`config.mk`:
```
export PLATFORM = ihp-sg13g2
export DESIGN_NAME = clock_div_prog
export DESIGN_NICKNAME = d
export VERILOG_FILES = /design/src/rtl/clock_div_prog_pkg.sv /design/src/rtl/clock_div_prog_load.sv /design/src/rtl/clock_div_prog.sv
export SDC_FILE = /design/constraint.sdc
export NUM_CORES = 1
export LEC_CHECK = 0
export BUFFER_PORTS_ARGS = -buffer_cell sg13g2_buf_2
export CORE_MARGIN = 22
export CORE_UTILIZATION = 50
export DETAILED_ROUTE_END_ITERATION = 10
export GPL_TIMING_DRIVEN = 0
export PLACE_DENSITY_LB_ADDON = 0.3
export SLEW_MARGIN = 20
export SYNTH_ARGS = -nofsm -noshare
export SYNTH_HDL_FRONTEND = slang
export SYNTH_HIERARCHICAL = 1
export SYNTH_SLANG_ARGS = --single-unit
```
`constraint.sdc`:
```
create_clock -name clk_i -period 4.5 [get_ports clk_i]
set_clock_uncertainty 0.1 [all_clocks]
set_input_delay 0 -clock clk_i [delete_from_list [all_inputs] [get_ports clk_i]]
set_output_delay 0 -clock clk_i [all_outputs]
set_load 0.1 [all_outputs]
```
`src/rtl/clock_div_prog_pkg.sv`:
```
// Shared types and helpers for the programmable clock divider.
package clock_div_prog_pkg;

    typedef enum logic {
        STOP = 1'b0,
        RUN  = 1'b1
    } state_t;

    localparam logic [31:0] DIV_MIN = 32'd2;

    // High-phase length of a period; evaluated at 32 bits so div=2**CNT_W-1 cannot overflow.
    function automatic logic [31:0] half_high(input logic [31:0] div);
        return (div + 32'd1) >> 1;
    endfunction

endpackage

```
`src/rtl/clock_div_prog_load.sv`:
```
// Divisor load handshake: validates and holds a pending divisor until the core applies it.
module clock_div_prog_load
    import clock_div_prog_pkg::*;
#(
    parameter int CNT_W = 8
) (
    input  logic             clk_i,
    input  logic             reset,
    input  logic             load_i,
    input  logic [CNT_W-1:0] div_i,
    input  logic             apply_evt,
    output logic             apply_div,
    output logic [CNT_W-1:0] div_new,
    output logic             load_ack,
    output logic             busy,
    output logic             err
);

    logic [CNT_W-1:0] pend_r;
    logic             busy_r;
    logic             ack_r;
    logic             err_r;
    logic             err_s;
    logic             capture_s;
    logic             busy_nxt_s;

    // Request classification; a too-small divisor is rejected even while busy.
    always_comb begin
        err_s      = 1'b0;
        capture_s  = 1'b0;
        busy_nxt_s = busy_r;
        if (load_i && (32'(div_i) < DIV_MIN)) begin
            err_s = 1'b1;
        end else if (load_i && !busy_r) begin
            capture_s = 1'b1;
        end else begin
            capture_s = 1'b0;
        end
        if (capture_s) begin
            busy_nxt_s = 1'b1;
        end else if (busy_r && apply_evt) begin
            busy_nxt_s = 1'b0;
        end else begin
            busy_nxt_s = busy_r;
        end
    end

    // Pending divisor and handshake flags.
    always_ff @(posedge clk_i or negedge reset) begin
        if (!reset) begin
            pend_r <= {CNT_W{1'b0}};
            busy_r <= 1'b0;
            ack_r  <= 1'b0;
            err_r  <= 1'b0;
        end else begin
            pend_r <= capture_s ? div_i : pend_r;
            busy_r <= busy_nxt_s;
            ack_r  <= capture_s;
            err_r  <= err_s;
        end
    end

    assign apply_div = busy_r && apply_evt;
    assign div_new   = pend_r;
    assign load_ack  = ack_r;
    assign busy      = busy_r;
    assign err       = err_r;

endmodule

```
`src/rtl/clock_div_prog.sv`:
```
// Runtime-programmable clock divider with period-boundary divisor updates.
// Optional CLK_DIV_PROG_SYNC_EN adds sync_i to restart the phase while running.
module clock_div_prog
    import clock_div_prog_pkg::*;
#(
    parameter int CNT_W       = 8,
    parameter int DIV_DEFAULT = 4
) (
    input  logic             clk_i,
    input  logic             reset,
    input  logic             en_i,
    input  logic             load_i,
    input  logic [CNT_W-1:0] div_i,
`ifdef CLK_DIV_PROG_SYNC_EN
    input  logic             sync_i,
`endif
    output logic             load_ack_o,
    output logic             busy_o,
    output logic             err_o,
    output logic             clk_o,
    output logic             tick_o,
    output logic [CNT_W-1:0] counter_o
);

    state_t           state_r;
    state_t           state_nxt_s;
    logic [CNT_W-1:0] div_r;
    logic [CNT_W-1:0] counter_r;
    logic [CNT_W-1:0] cnt_inc_s;
    logic [CNT_W-1:0] cnt_nxt_s;
    logic [CNT_W-1:0] div_new_s;
    logic             clk_r;
    logic             tick_r;
    logic             clk_nxt_s;
    logic             tick_nxt_s;
    logic             apply_evt_s;
    logic             apply_div_s;
    logic             sync_s;

`ifdef CLK_DIV_PROG_SYNC_EN
    assign sync_s = sync_i;
`else
    assign sync_s = 1'b0;
`endif

    clock_div_prog_load #(
        .CNT_W(CNT_W)
    ) u_load (
        .clk_i     (clk_i),
        .reset     (reset),
        .load_i    (load_i),
        .div_i     (div_i),
        .apply_evt (apply_evt_s),
        .apply_div (apply_div_s),
        .div_new   (div_new_s),
        .load_ack  (load_ack_o),
        .busy      (busy_o),
        .err       (err_o)
    );

    // State register.
    always_ff @(posedge clk_i or negedge reset) begin
        if (!reset) begin
            state_r <= STOP;
        end else begin
            state_r <= state_nxt_s;
        end
    end

    // Next-state logic: en_i alone selects RUN or STOP.
    always_comb begin
        state_nxt_s = STOP;
        case (state_r)
            STOP:    state_nxt_s = en_i ? RUN : STOP;
            RUN:     state_nxt_s = en_i ? RUN : STOP;
            default: state_nxt_s = STOP;
        endcase
    end

    // Next phase, clock level, strobe, and the edges where a pending divisor may be applied.
    always_comb begin
        cnt_inc_s   = (counter_r == (div_r - CNT_W'(1))) ? {CNT_W{1'b0}} : (counter_r + CNT_W'(1));
        cnt_nxt_s   = {CNT_W{1'b0}};
        clk_nxt_s   = 1'b0;
        tick_nxt_s  = 1'b0;
        apply_evt_s = 1'b0;
        case (state_r)
            STOP: begin
                apply_evt_s = 1'b1;
                if (en_i) begin
                    clk_nxt_s  = 1'b1;
                    tick_nxt_s = 1'b1;
                end else begin
                    clk_nxt_s  = 1'b0;
                    tick_nxt_s = 1'b0;
                end
            end
            RUN: begin
                if (!en_i) begin
                    apply_evt_s = 1'b1;
                end else if (sync_s) begin
                    apply_evt_s = 1'b1;
                    clk_nxt_s   = 1'b1;
                    tick_nxt_s  = 1'b1;
                end else begin
                    cnt_nxt_s   = cnt_inc_s;
                    clk_nxt_s   = 32'(cnt_inc_s) < half_high(32'(div_r));
                    tick_nxt_s  = (cnt_inc_s == {CNT_W{1'b0}});
                    apply_evt_s = tick_nxt_s;
                end
            end
            default: begin
                apply_evt_s = 1'b0;
            end
        endcase
    end

    // Registered phase outputs and active divisor.
    always_ff @(posedge clk_i or negedge reset) begin
        if (!reset) begin
            counter_r <= {CNT_W{1'b0}};
            clk_r     <= 1'b0;
            tick_r    <= 1'b0;
            div_r     <= CNT_W'(DIV_DEFAULT);
        end else begin
            counter_r <= cnt_nxt_s;
            clk_r     <= clk_nxt_s;
            tick_r    <= tick_nxt_s;
            div_r     <= apply_div_s ? div_new_s : div_r;
        end
    end

    assign counter_o = counter_r;
    assign clk_o     = clk_r;
    assign tick_o    = tick_r;

endmodule
```
## After elaboration in Yosys (flattened, before gate mapping)

Cells that the tools add are included.

| storage, ports and cells | value |
|---|---|
| bits in registers | 30 |
| latch bits | 0 |
| bits in writable memories | 0 |
| memory bits (read-only) | 0 |
| input port bits | 12 |
| output and inout bits | 13 |
| memories kept | 0 |

| operators by class | value |
|---|---|
| $add $sub $neg | 3 |
| $mul | 0 |
| divide/modulo/power cells | 0 |
| $lt $le $gt $ge | 2 |
| equal/unequal tests | 1 |
| shift-type cells | 0 |
| multiplexer cells | 15 |
| bitwise operators | 1 |
| reduce and logical (&&, ||, !) cells | 6 |

Operator list:

| operator | count |
|---|---|
| 2-to-1 mux 8 bit | 3 |
| adder 8 x 1 -> 9 bit (second input constant) | 1 |
| 2-to-1 mux 1 bit | 9 |
| adder 8 x 1 -> 8 bit (second input constant) | 1 |
| == test 8 bit | 1 |
| logical NOT 8 bit | 1 |
| < comparator 8 x 2 -> 1 bit (second input constant) | 1 |
| < comparator 8 bit | 1 |
| subtractor 8 x 1 -> 8 bit (second input constant) | 1 |
| case mux 1 bit (2 select lines) | 3 |
| logical AND 1 bit | 3 |
| nonzero test 2 bit | 1 |
| logical NOT 1 bit | 1 |
| inverter 1 bit | 1 |

## Depth between registers and ports, before layout

Gate-level depths: netlist (run 1).

| depth | value |
|---|---|
| word-level depth | 9 |
| mapped depth | 13 |

## Cells and area by module

The synthesis (run 1) kept the hierarchy.

Modules (own cells, without submodules):

| module | times used | cells an instance | area each (µm²) | sequential area each (µm²) |
|---|---|---|---|---|
| clock_div_prog | 1 | 183 | 2,647.0 | 930.8 |
| clock_div_prog_load | 1 | 37 | 816.5 | 538.9 |

## Worst setup path before layout (run 1)

OpenSTA, ideal clock, no wires.

| timing | value |
|---|---|
| path type | register to register |
| start point | register counter_r[7], in the netlist counter_o[7] |
| end point | register div_r[1] |
| data arrival time | 1.989 ns |
| slack | 2.288 ns |
| stages on the path, launching flop included | 12 |
| period minus slack after synthesis | 2.212 ns |
| path through | dfrbpq_1 > xnor2_1 > nand3b_1 > mux2_1 > a22oi_1 > nand3_1 > nand3_1 > buf_4 > nand2b_1 > and2_1 > buf_1 > mux2_1 |

| on the way | value |
|---|---|
| longest elaborated chain between the ends | 6 |

Ends and longest elaborated chain:

| what | RTL line | text |
|---|---|---|
| start: declaration | clock_div_prog.sv:28 | `logic [CNT_W-1:0] counter_r;` |
| start signal: assignment | clock_div_prog.sv:121 | `counter_r <= {CNT_W{1'b0}};` |
| start signal: assignment | clock_div_prog.sv:126 | `counter_r <= cnt_nxt_s;` |
| adder 8 x 1 -> 8 bit / == test 8 bit (equally long branches) | clock_div_prog.sv:82 | `cnt_inc_s = (counter_r == (div_r - CNT_W'(1))) ? {CNT_W{1'b0}} : (counter_r + CNT_W'(1));` |
| 2-to-1 mux 8 bit * | clock_div_prog.sv:82 |  |
| logical NOT 8 bit * | clock_div_prog.sv:108 | `tick_nxt_s = (cnt_inc_s == {CNT_W{1'b0}});` |
| 2-to-1 mux 1 bit * | clock_div_prog.sv:99 | `if (!en_i) begin` |
| case mux 1 bit (2 select lines) * | clock_div_prog.sv:87 | `case (state_r)` |
| net apply_evt_s | clock_div_prog.sv:36 | `logic apply_evt_s;` |
| logical AND 1 bit * | clock_div_prog_load.sv:63 | `assign apply_div = busy_r && apply_evt;` |
| net apply_div_s | clock_div_prog.sv:37 | `logic apply_div_s;` |
| end signal: assignment | clock_div_prog.sv:124 | `div_r <= CNT_W'(DIV_DEFAULT);` |
| end signal: assignment | clock_div_prog.sv:129 | `div_r <= apply_div_s ? div_new_s : div_r;` |
| end: declaration | clock_div_prog.sv:27 | `logic [CNT_W-1:0] div_r;` |

The timed path passes the listed nets; every way through them passes the cells marked *.
A chain may end at the register's enable or synchronous reset.

## Final worst setup path (run 1)

| timing | value |
|---|---|
| start point | register div_r[2] |
| end point | register div_r[1] |

| on the way | value |
|---|---|
| longest elaborated chain between the ends | 7 |

Ends and longest elaborated chain:

| what | RTL line |
|---|---|
| subtractor 8 x 1 -> 8 bit | clock_div_prog.sv:82 |
| == test 8 bit | clock_div_prog.sv:82 |
| 2-to-1 mux 8 bit | clock_div_prog.sv:82 |
| logical NOT 8 bit | clock_div_prog.sv:108 |
| 2-to-1 mux 1 bit | clock_div_prog.sv:99 |
| case mux 1 bit (2 select lines) | clock_div_prog.sv:87 |
| net apply_evt_s | clock_div_prog.sv:36 |
| logical AND 1 bit | clock_div_prog_load.sv:63 |
| net apply_div_s | clock_div_prog.sv:37 |

The timed path passes the listed nets, and every way through them passes these cells.

==> results of run 1 <==
-- logic make-up after synthesis --
logic type                Yosys count  share of synthesized area (%)
DFF                                30                           42.4
buffers and inverters              23                           6.13
AOI/OAI and AO/OA                  46                           13.7
and+or+nand+nor                    98                           27.2
xor gates and xnor gates           15                           6.29
muxes                               8                           4.19
-- per-stage QoR --
step | worst slack [ns] | hold WS (ns)
CTS | 1.81 | 0.175
finish | 1.82 | 0.184
global placement | 2.33 | 0.0337
global route | 1.62 | 0.166
floorplan | 2.29 | -0.0678
detailed placement | 1.83 | 0.0341
-- cell usage after synthesis (all sizes together) (6+ instances only) --
master	count	area, µm²
dfrbpq	30	1470
buf	12	152
o21ai	17	154
nand2	11	79.8
a21o	9	114
and3	6	76.2
inv	11	59.9
a21oi	12	109
xnor2	10	145
nand3	10	90.7
nor2b	9	88.9
mux2	8	145
and2	13	118
nor2	17	127
-- area by class of cell --
class	count	share of cell area (%)
clock buffers	9	3.17
inverters	11	1.45
flip-flops and latches	30	35.7
multi-input cells	167	43.2
repair buffers	50	12.5
clock inverters	2	0.264
plain buffers	12	3.70
-- worst paths after layout --
check,from,slack (ns),depth (start not counted),endpoint
setup / recovery,div_r[2]$_DFFE_PN1P_,1.82,15,div_r[1]$_DFFE_PN0P_
hold / removal,en_i,0.18,2,state_r$_DFF_PN0_
setup reg to reg,div_r[2]$_DFFE_PN1P_,1.82,15,div_r[1]$_DFFE_PN0P_
hold reg to reg,u_load/div_new[2]$_DFFE_PN0P_,0.19,1,div_r[2]$_DFFE_PN1P_
min in group asynchronous,reset,0.25,2,tick_o$_DFF_PN0_
max in group asynchronous,reset,3.46,4,u_load/div_new[3]$_DFFE_PN0P_
-- layer usage --
metal   wire length (µm)  global-route usage (%)  vias to the layer above
Metal4               133                       0                        2
Metal5                 6                       0                        -
Metal1                 -                       -                      917
Metal2              3560                    15.5                      743
Metal3              2640                    8.06                       37
-- worst max-delay path, cell delays in order, from the launching register on --
cell             delay (ns)
sg13g2_dfrbpq_1        0.22
sg13g2_buf_16          0.09
sg13g2_buf_1           0.16
sg13g2_nor2b_2         0.19
sg13g2_nand3_1         0.15
sg13g2_mux2_1          0.16
sg13g2_a22oi_1         0.16
sg13g2_nand3_1         0.20
sg13g2_nand3_1         0.10
sg13g2_buf_4           0.10
sg13g2_buf_1           0.19
sg13g2_nand2b_1        0.14
sg13g2_and2_1          0.14
sg13g2_buf_1           0.11
sg13g2_buf_1           0.17
sg13g2_mux2_1          0.20
-- power by group --
| group | total (µW) | internal, µW | switching (µW) |
|---|---|---|---|
| registers | 443 | 415 | 28.6 |
| clock network | 135 | 74.2 | 61.0 |
| logic | 228 | 103 | 124 |
-- sequential cells by signal (all words and copies together) (netlist names) --
name / count
counter_o: 8
div_r: 8
u_load/div_new: 8
clk_o: 1
state_r: 1
tick_o: 1
u_load/busy: 1
u_load/err: 1
u_load/load_ack: 1
-- placed cells by master, fill, tap and decap left out, types with 3 or more instances in the layout --
cell type,n
sg13g2_buf_1,19
sg13g2_xnor2_1,10
sg13g2_nor3_1,5
sg13g2_buf_4,12
sg13g2_a21o_1,9
sg13g2_buf_2,27
sg13g2_a21oi_1,12
sg13g2_xor2_1,5
sg13g2_dfrbpq_1,30
sg13g2_inv_1,13
sg13g2_and2_1,13
sg13g2_dlygate4sd3_1,12
sg13g2_nand4_1,3
sg13g2_nand3_1,10
sg13g2_nor2b_1,7
sg13g2_or3_1,5
sg13g2_nor4_1,5
sg13g2_o21ai_1,17
sg13g2_a22oi_1,5
sg13g2_nand3b_1,5
sg13g2_and3_1,6
sg13g2_nand2_1,11
sg13g2_mux2_1,8
sg13g2_nor2_1,16
sg13g2_nand2b_1,3
sg13g2_a221oi_1,3
-- what timing repair did --
item / in CTS / in global routing
hold endpoints to repair: 14 / 0
hold buffers: 12 / 0
endpoints found under the setup margin: 0 / 0
==> reports/results.txt, run 1 <==
The count of maximum capacitance violations was 0. The clock net in this run drives a total of 30 sinks. The minimum period implied by the final worst setup slack is 2.68 ns, and the post-CTS resize count is 0.

In the synthesized netlist the dominant register cell turns out to be sg13g2_dfrbpq_1. The distinct cell type count after synthesis was 31. The synthesized netlist net count is 232.

The design draws 806 µW. For this run, the total global-route usage over all layers was measured as 5.66%. The worst setup path is captured at a register.

In the final layout, flip-flops and latches occupy 1470 µm². The remaining number of nets flagged by the antenna check after routing is 0. The run gives 4120 µm² as the cell area after layout.

For the multi-input combinational cell area, the log shows 1780 µm². The start-to-end type of the worst setup path was register to register. Number of max-slew violations in the final report: 0. The number of max-fanout violations in the final report was 0; the width of the die was 127 µm.

The total of endpoints with negative setup slack in the final report was 0; the maximum fanout along the worst path was 8. Clock-pin slew was measured on the worst setup and hold paths at 0.04 ns. The slew of the pin with the lowest slew margin was 0.302 ns; the mean routed wirelength per cell was 22.6 µm.

After floorplanning, the core was sized to cover 6590 µm². The net count reported at finish is 293. The floorplan step defined a die boundary enclosing 16200 µm². From bottom edge to top edge, the die measures 127 µm. Counting every instance in the synthesized netlist gives 220.

The run gives 1699 as the number of vias after detailed routing. The number of antenna diodes in the final layout is 0. Summed over all cells, the static leakage comes to 0.179 µW. The run gives 373 MHz as the highest clock rate. The final-report hold violation count is 0. The initialized floorplan defines 21 standard-cell rows. The H-tree was split into 3 levels. The path class of the tightest hold or removal check is primary input to register. The number of storage elements in the synthesis netlist works out to 30. Counting the fill cells in the layout gives 340. The first routing iteration left 84 violations. In this run the cell area measured after placement is 3780 µm².

The mapped netlist covers 3460 µm². Pin placement for this block handled 25 I/O pins. Power spread over the standard cell area amounts to 196 nW/µm². The Yosys step of the flow raised 4 warnings. TritonCTS built the clock tree.

The final layout contains routed wiring with a total length of 6340 µm. In this run, CTS created clock tree buffers numbering 9. The tools report the largest net degree at the start of global routing as 9. For the arrival time reported for the critical path endpoint, the log shows 2.68 ns.

The worst pin sits at a relative slew slack of 88.0%. For this configuration, the core starts out at a cell density of 52.5%. The logs give 62.5% for the share of the core filled with cells and 0 for the number of antenna violations at the first check in global routing. Setup total negative slack on the finished layout was measured at 0 ns. The run finished with clean final reports.

The fraction of final layout cells sized beyond drive strength 1 works out to 15.3%. The longest clock path from root to sink contains 2 buffers. Cell count after placement: 258. The relative area change from synthesis to final layout was 19.0%; the inserted tap cell count was 0. The first detailed-routing pass took 4 iterations. At the end of routability-driven placement, the weighted congestion stood at 0.494. The tree is rooted in a sg13g2_buf_4. Setup repair after global routing left no endpoint under its margin.

The average size of a mapped cell came out at 15.7 µm². Share of the clock period used by the worst path after layout: 59.6%. After global routing the overflow that remains totals 0. The run gives 1643 as the via count of the first global-routing pass. The tools report the data required time at the worst endpoint as 4.50 ns. The logs give 0 for the count of unresolved DRC violations after routing and 10100 µm for the first-pass GRT wire length.

The tools report the sequential cell area fraction in the yosys report as 42.4%. The kind of start point of the critical path is a register. VDD sags by at most 1.41 mV.

After clock tree synthesis, the setup repair step added 0 buffers. After detailed routing, the number of vias per cell comes to 6.05. The HPWL after detailed placement is 4780 µm. The clock latency at the later pin of the worst-skew pair was 0.22 ns. The finished layout holds 281 standard cells, fillers aside. During placement, the flow inserted port buffers numbering 24.
Note: power is estimated with default switching activity, not from simulation.
==> run 2: changes to the inputs <==
==> constraint.sdc (replaced) <==
create_clock -name clk_i -period 2.45 [get_ports clk_i]
set_clock_uncertainty 0.1 [all_clocks]
set_input_delay 0 -clock clk_i [delete_from_list [all_inputs] [get_ports clk_i]]
set_output_delay 0 -clock clk_i [all_outputs]
set_load 0.1 [all_outputs]
==> run 2 against run 1 <==
  * Register-to-register slack got worse by 1.7 ns
  * Final area increased by 0.79%
  * Utilization increased by 0.50 points
  * Highest routed layer is now Metal4
==> reports/results.txt, run 2 (synthesized netlist as in run 1, its figures left out) <==
The run finished with clean final reports. Worst min-delay path class: primary input to register (unchanged). The number of antenna cells inserted is 0 (unchanged), and the via density per instance is 5.99 (was 6.05). Worst reg-to-reg path cell count: 16 (was 15). The tools report the kind of start point of the critical path as a register (unchanged). The logs give 0 (unchanged) for the number of antenna violations at the first check in global routing and 4780 µm (unchanged) for the total half-perimeter wirelength after legalization and detailed placement.

The number of cells traversed by the worst hold path works out to 2 (unchanged). TritonCTS built the clock tree. The worst-case vdd ir drop came out at 2.63 mV (was 1.41 mV). The fraction of final layout cells sized beyond drive strength 1 is 16.2% (was 15.3%), and the setup total negative slack is 0 ns (unchanged).

The number of buffers inserted during clock tree synthesis was 9 (unchanged); the initial DRC count was 80 (was 84). Highest-count cells in the layout ignoring fill and taps: 30 x sg13g2_dfrbpq_1, 29 x sg13g2_buf_2, 19 x sg13g2_buf_1 (was 30 x sg13g2_dfrbpq_1, 27 x sg13g2_buf_2, 19 x sg13g2_buf_1). The biggest cell delay along the critical path is 0.22 ns (about the same). The total number of clock tree sinks was 30 (unchanged). The area of the core came out at 6590 µm² (unchanged). The mean routed wirelength per cell was 22.6 µm (about the same). The critical-path cell with the highest stage delay was sg13g2_dfrbpq_1 (unchanged). The post-route total power was 1490 µW (was 806 µW); the leakage dissipation was 0.178 µW (was 0.179 µW). The power per unit of standard cell area is 359 nW/µm² (was 196 nW/µm²). The fraction of power consumed by sequential logic was 54.6% (was 55.0%). The logs give 284 (was 281) for the final cell count without fillers and 0.494 (unchanged) for the weighted congestion reported at the end of routability-driven placement.

The fraction of power spent switching nets is 26.6% (was 26.5%), and the logic gate share of total power is 28.7% (was 28.2%). The commonest non-fill, non-tap cell in the layout is sg13g2_dfrbpq_1 (unchanged). The run gives 0 (unchanged) as the final-report hold violation count. The first-pass iteration count of the detailed router is 4 (unchanged), and the count of maximum capacitance violations is 0 (unchanged). The register-to-register path setup slack is 0.16 ns (was 1.82 ns). The effective utilization at floorplan came out at 52.5% (unchanged). The number of standard-cell rows in the floorplan is 21 (unchanged), and the remaining number of nets flagged by the antenna check after routing is 0 (unchanged).

For the inserted tap cell count, the log shows 0 (unchanged). Top-level port count: 25 (unchanged). The tools report the number of max-slew violations in the final report as 0 (unchanged). The chip height was 127 µm (unchanged); the power dissipated by switching net loads was 397 µW (was 214 µW).

The minimum period implied by the final worst setup slack works out to 2.29 ns (was 2.68 ns). The level count of the clock H-tree is 3 (unchanged), and the net count reported at finish is 296 (was 293). Arrival time reported for the critical path endpoint: 2.30 ns (was 2.68 ns).

The buffering stage count on the worst path with inverters included is 7 (was 6), and the width of the die is 127 µm (unchanged). The tools report the nature of the critical path endpoint as a register (unchanged). The share of the clock period used by the worst path after layout was 93.7% (was 59.6%).

The leftover overflow at the end of global routing came out at 0 (unchanged). Setup repair after global routing left no endpoint under its margin. The number of filler instances in the final layout was 335 (was 340). The number of max-fanout violations in the final report was 0 (unchanged); the clock latency at the later pin of the worst-skew pair was 0.22 ns (about the same). The highest clock rate was 436 MHz (was 373 MHz); the total of endpoints with negative setup slack in the final report was 0 (unchanged).

The tools report the overall fraction of global-route tracks in use as 5.70% (was 5.66%). The data required time at the worst endpoint is 2.45 ns (was 4.50 ns). Count of unresolved DRC violations after routing: 0 (unchanged). Maximum fanout along the worst path: 8 (unchanged).

The first-pass GRT wire length is 10100 µm (about the same). The register clock-pin slew on the reported worst setup and hold paths came out at 0.04 ns (about the same). The tools report the master cell of the clock root buffer as sg13g2_buf_4 (unchanged).

The logs give 1090 µW (was 592 µW) for the design internal power and 88.0% (about the same) for the worst slew slack as a fraction of its limit. The via count of the first global-routing pass was 1654 (was 1643). The share of power burned in the clock network is 16.7% (was 16.8%), and the relative area change from synthesis to final layout is 19.9% (was 19.0%). Start-to-end type of the worst setup path: register to register (unchanged). Cell Chain, Critical Path: buf_16 > buf_2 > nor2b_2 > buf_1 > a21oi_1 > or4_1 > nand2_1 > nand3_1 > nand3_1 > buf_4 > buf_4 > nand2b_1 > and2_1 > buf_1 > buf_2 > mux2_1 (was buf_16 > buf_1 > nor2b_2 > nand3_1 > mux2_1 > a22oi_1 > nand3_1 > nand3_1 > buf_4 > buf_1 > nand2b_1 > and2_1 > buf_1 > buf_1 > mux2_1). The run gives 2 (unchanged) as the deepest clock path buffer count. Category of cells accounting for the largest share of critical-path delay: simple AND/OR/NAND/NOR gates (unchanged). For the cell count after placement, the log shows 258 (unchanged). The number of input and output port buffers inserted is 24 (unchanged).

The logs give 1702 (was 1699) for the number of vias after detailed routing and 16200 µm² (unchanged) for the die area. The slew of the pin with the lowest slew margin was 0.302 ns (about the same). Final routed wirelength across all metal layers: 6420 µm (was 6340 µm). The cell depth of the worst setup path works out to 16 (was 15). The tightest hold margin is 0.184 ns (about the same), and the largest net degree at the start of global routing is 9 (unchanged).
## run 2: power groups by stage
stage	Combinational (µW)	Clock, µW	Sequential (µW)
floorplan	281	0	845
global placement	387	0	819
detailed placement	403	0	821
CTS	419	257	814
global route	465	277	821
finish	428	249	814
## run 2: per-stage QoR
step           worst slack [ns]  area, µm²  utilization (%)
2_1_floorplan             0.238       3460                -
3_3_place_gp              0.277       3680             55.8
3_5_place_dp             -0.218       3780             57.4
4_1_cts                  0.0259       4140             62.8
5_1_grt                  0.0213       4150             63.0
6_report                  0.155       4150             63.0
## run 2: cell type report
type / instances / area [µm²] / area share [%]
clock buffers: 9 / 131 / 3.15
multi-input cells: 167 / 1780 / 42.9
flip-flops and latches: 30 / 1470 / 35.4
plain buffers: 12 / 152 / 3.67
clock inverters: 2 / 10.9 / 0.262
inverters: 11 / 59.9 / 1.44
repair buffers: 53 / 548 / 13.2
## run 2: final timing paths
check,from,end
setup / recovery,div_r[2]$_DFFE_PN1P_,div_r[1]$_DFFE_PN0P_
hold / removal,en_i,state_r$_DFF_PN0_
setup reg to reg,div_r[2]$_DFFE_PN1P_,div_r[1]$_DFFE_PN0P_
hold reg to reg,u_load/div_new[2]$_DFFE_PN0P_,div_r[2]$_DFFE_PN1P_
max in group asynchronous,reset,u_load/div_new[3]$_DFFE_PN0P_
min in group asynchronous,reset,tick_o$_DFF_PN0_
## run 2: what timing repair did
| item | CTS | global route |
|---|---|---|
| setup endpoints to repair | 5 | 5 |
| hold buffers | 12 | 0 |
| endpoints found under the hold margin | 14 | 0 |
| setup buffers | 2 | 1 |
| gates resized for setup | 2 | 2 |
| pin swaps | 1 | 1 |
## run 2: routing by layer
| metal | track usage [%] | vias to the layer above | wire length [µm] |
|---|---|---|---|
| Metal1 | - | 925 | - |
| Metal2 | 15.7 | 742 | 3640 |
| Metal3 | 8.09 | 35 | 2650 |
| Metal4 | 0 | 0 | 127 |
| Metal5 | 0 | - | 0 |
==> run 3: changes to the inputs <==
--- a/config.mk
+++ b/config.mk
@@ -11,6 +11,7 @@
 export DETAILED_ROUTE_END_ITERATION = 10
 export GPL_TIMING_DRIVEN = 0
 export PLACE_DENSITY_LB_ADDON = 0.3
+export RECOVER_POWER = 25
 export SLEW_MARGIN = 20
 export SYNTH_ARGS = -nofsm -noshare
 export SYNTH_HDL_FRONTEND = slang
==> run 3 against run 2 <==
  * Final area down 0.39%
  * Hold slack better by 0.0017 ns
  * Via count up 1.7%
  * Clock power about the same
  * Sequential power about the same
  * Critical path depth unchanged
  * Setup slack better by 0.00069 ns
  * Total power down 0.23%
  * Critical path type unchanged
  * Largest cell class unchanged
==> reports/results.txt, run 3 (synthesized netlist as in run 1, its figures left out) <==
Top-level port count: 25 (unchanged). The cell area after layout was 4140 µm² (was 4150 µm²). The leftover overflow at the end of global routing came out at 0 (unchanged). The post-route total power is 1490 µW (about the same). The total of endpoints with negative setup slack in the final report is 0 (unchanged). The nature of the critical path endpoint is a register (unchanged).

Commonest non-fill, non-tap cell in the layout: sg13g2_dfrbpq_1 (unchanged). The minimum period implied by the final worst setup slack is 2.29 ns (about the same). The run gives 3 (unchanged) as the level count of the clock H-tree. The number of standard-cell rows in the floorplan is 21 (unchanged), and the net count reported at finish is 296 (unchanged). Worst min-delay path class: register to register (was primary input to register). The width of the die was 127 µm (unchanged); the share of the clock period used by the worst path after layout was 93.6% (was 93.7%). The deepest clock path buffer count is 2 (unchanged). For the number of filler instances in the final layout, the log shows 333 (was 335). For the highest clock rate, the log shows 436 MHz (about the same). Cell Chain, Critical Path: buf_16 > buf_2 > nor2b_2 > buf_1 > a21oi_1 > or4_1 > nand2_1 > nand3_1 > nand3_1 > buf_4 > buf_4 > nand2b_1 > and2_1 > buf_1 > buf_2 > mux2_1 (unchanged).

TritonCTS built the clock tree. The effective utilization at floorplan is 52.5% (unchanged), and the slew of the pin with the lowest slew margin is 0.426 ns (was 0.302 ns). Number of input and output port buffers inserted: 24 (unchanged).

The leakage dissipation is 0.179 µW (was 0.178 µW). Count of maximum capacitance violations: 0 (unchanged). The total length of routed Metal4 wires is 182 µm (was 127 µm), and the number of max-fanout violations in the final report is 0 (unchanged). Kind of start point of the critical path: a register (unchanged). The largest net degree at the start of global routing is 9 (unchanged), and the mean routed wirelength per cell is 22.6 µm (about the same). The run gives 3780 µm² (unchanged) as the total cell area at the placement stage.

Highest-count cells in the layout ignoring fill and taps: 30 x sg13g2_dfrbpq_1, 28 x sg13g2_buf_1, 20 x sg13g2_buf_2 (was 30 x sg13g2_dfrbpq_1, 29 x sg13g2_buf_2, 19 x sg13g2_buf_1). The buffering stage count on the worst path with inverters included is 7 (unchanged), and the final routed wirelength across all metal layers is 6420 µm (about the same). The tools report the worst slew slack as a fraction of its limit as 83.0% (was 88.0%). The number of buffers inserted during clock tree synthesis was 9 (unchanged). The biggest cell delay along the critical path is 0.22 ns (about the same), and the total number of clock tree sinks is 30 (unchanged). The first-pass iteration count of the detailed router was 4 (unchanged); the chip height was 127 µm (unchanged). Relative area change from synthesis to final layout: 19.4% (was 19.9%).

Number of antenna violations at the first check in global routing: 0 (unchanged). The register clock-pin slew on the reported worst setup and hold paths was 0.04 ns (about the same); the area of the core was 6590 µm² (unchanged). The logs give 2.45 ns (about the same) for the data required time at the worst endpoint and 10100 µm (unchanged) for the first-pass GRT wire length. The Metal2 wire length came out at 3570 µm (was 3640 µm). For the number of antenna cells inserted, the log shows 0 (unchanged).

For the count of unresolved DRC violations after routing, the log shows 0 (unchanged). The routed length on Metal3 came out at 2670 µm (was 2650 µm). The category of cells accounting for the largest share of critical-path delay is simple AND/OR/NAND/NOR gates (unchanged). The final cell count without fillers is 284 (unchanged), and the multi-input combinational cell area is 1780 µm² (unchanged). The remaining number of nets flagged by the antenna check after routing is 0 (unchanged). The run gives 0.494 (unchanged) as the weighted congestion reported at the end of routability-driven placement.

The setup total negative slack came out at 0 ns (unchanged). For the initial DRC count, the log shows 84 (was 80). The power per unit of standard cell area works out to 360 nW/µm² (was 359 nW/µm²). The start-to-end type of the worst setup path was register to register (unchanged). The via density per instance came out at 6.10 (was 5.99). The tools report the clock latency at the later pin of the worst-skew pair as 0.22 ns (about the same). The critical-path cell with the highest stage delay is sg13g2_dfrbpq_1 (unchanged). The tools report the tightest hold margin as 0.186 ns (was 0.184 ns). The via count of the first global-routing pass was 1654 (unchanged).

The worst-case vdd ir drop was 2.62 mV (was 2.63 mV); the cell count after placement was 258 (unchanged). The flow ran to the end, and the final reports show no timing, DRC or antenna violations. The total half-perimeter wirelength after legalization and detailed placement came out at 4780 µm (unchanged). The flip-flop and latch area is 1470 µm² (unchanged). The maximum fanout along the worst path was 8 (unchanged); the die area was 16200 µm² (unchanged). The fraction of final layout cells sized beyond drive strength 1 is 13.0% (was 16.2%). The run gives 1731 (was 1702) as the number of vias after detailed routing.

For the inserted tap cell count, the log shows 0 (unchanged). The run gives 5.70% (unchanged) as the overall fraction of global-route tracks in use. Setup repair after global routing left no endpoint under its margin. The run gives 2.29 ns (was 2.30 ns) as the arrival time reported for the critical path endpoint. The number of max-slew violations in the final report is 0 (unchanged). The tools report the master cell of the clock root buffer as sg13g2_buf_4 (unchanged). The tools report the final-report hold violation count as 0 (unchanged).
## run 3: changes by cell type in the layout (fill, tap and decap cells not counted)
| cell | delta |
|---|---|
| sg13g2_buf_2 | -9 |
| sg13g2_buf_1 | +9 |
## run 3: power by group
part           internal (µW)  switching [µW]
registers                762            51.7
logic                    194             232
clock network            136             112
## run 3: cell type report
type	count	share of cell area, %
inverters	11	1.45
flip-flops and latches	30	35.5
clock inverters	2	0.263
plain buffers	12	3.68
clock buffers	9	3.16
repair buffers	53	12.9
multi-input cells	167	43.1
## run 3: worst paths after layout
kind	startpoint	endpoint	slack (ns)	depth (start not counted)
min in group asynchronous	reset	tick_o$_DFF_PN0_	0.30	2
setup reg to reg	div_r[2]$_DFFE_PN1P_	div_r[1]$_DFFE_PN0P_	0.16	16
setup / recovery	div_r[2]$_DFFE_PN1P_	div_r[1]$_DFFE_PN0P_	0.16	16
hold / removal	u_load/div_new[2]$_DFFE_PN0P_	div_r[2]$_DFFE_PN1P_	0.19	1
hold reg to reg	u_load/div_new[2]$_DFFE_PN0P_	div_r[2]$_DFFE_PN1P_	0.19	1
max in group asynchronous	reset	u_load/div_new[3]$_DFFE_PN0P_	1.36	4
## run 3: worst register-to-register path, delay by kind of cell, from the launching register on
family,cells,stage delay (ns)
compound gates,1,0.07
buf+inv,7,0.77
flops,1,0.22
mux,1,0.17
simple gates,7,0.83
## run 3: per-layer routing
metal,share of wire [%],track usage [%]
Metal2,56,15.7
Metal3,42,8.09
Metal4,2.8,0
Metal5,0,0
## run 3: what timing repair did
| action | in CTS | in global routing |
|---|---|---|
| gates cloned | 0 | 0 |
| gates resized for setup | 2 | 2 |
| hold endpoints to repair | 14 | 0 |
| endpoints found under the setup margin | 5 | 5 |
| hold buffers | 12 | 0 |
| pin swaps | 1 | 1 |
| setup buffers | 2 | 1 |
## run 3: stage by stage
stage	setup slack, ns	utilization [%]
finish	0.156	62.8
global route	0.0213	62.8
CTS	0.0259	62.8
detailed placement	-0.218	57.4
global placement	0.277	55.8
floorplan	0.238	-
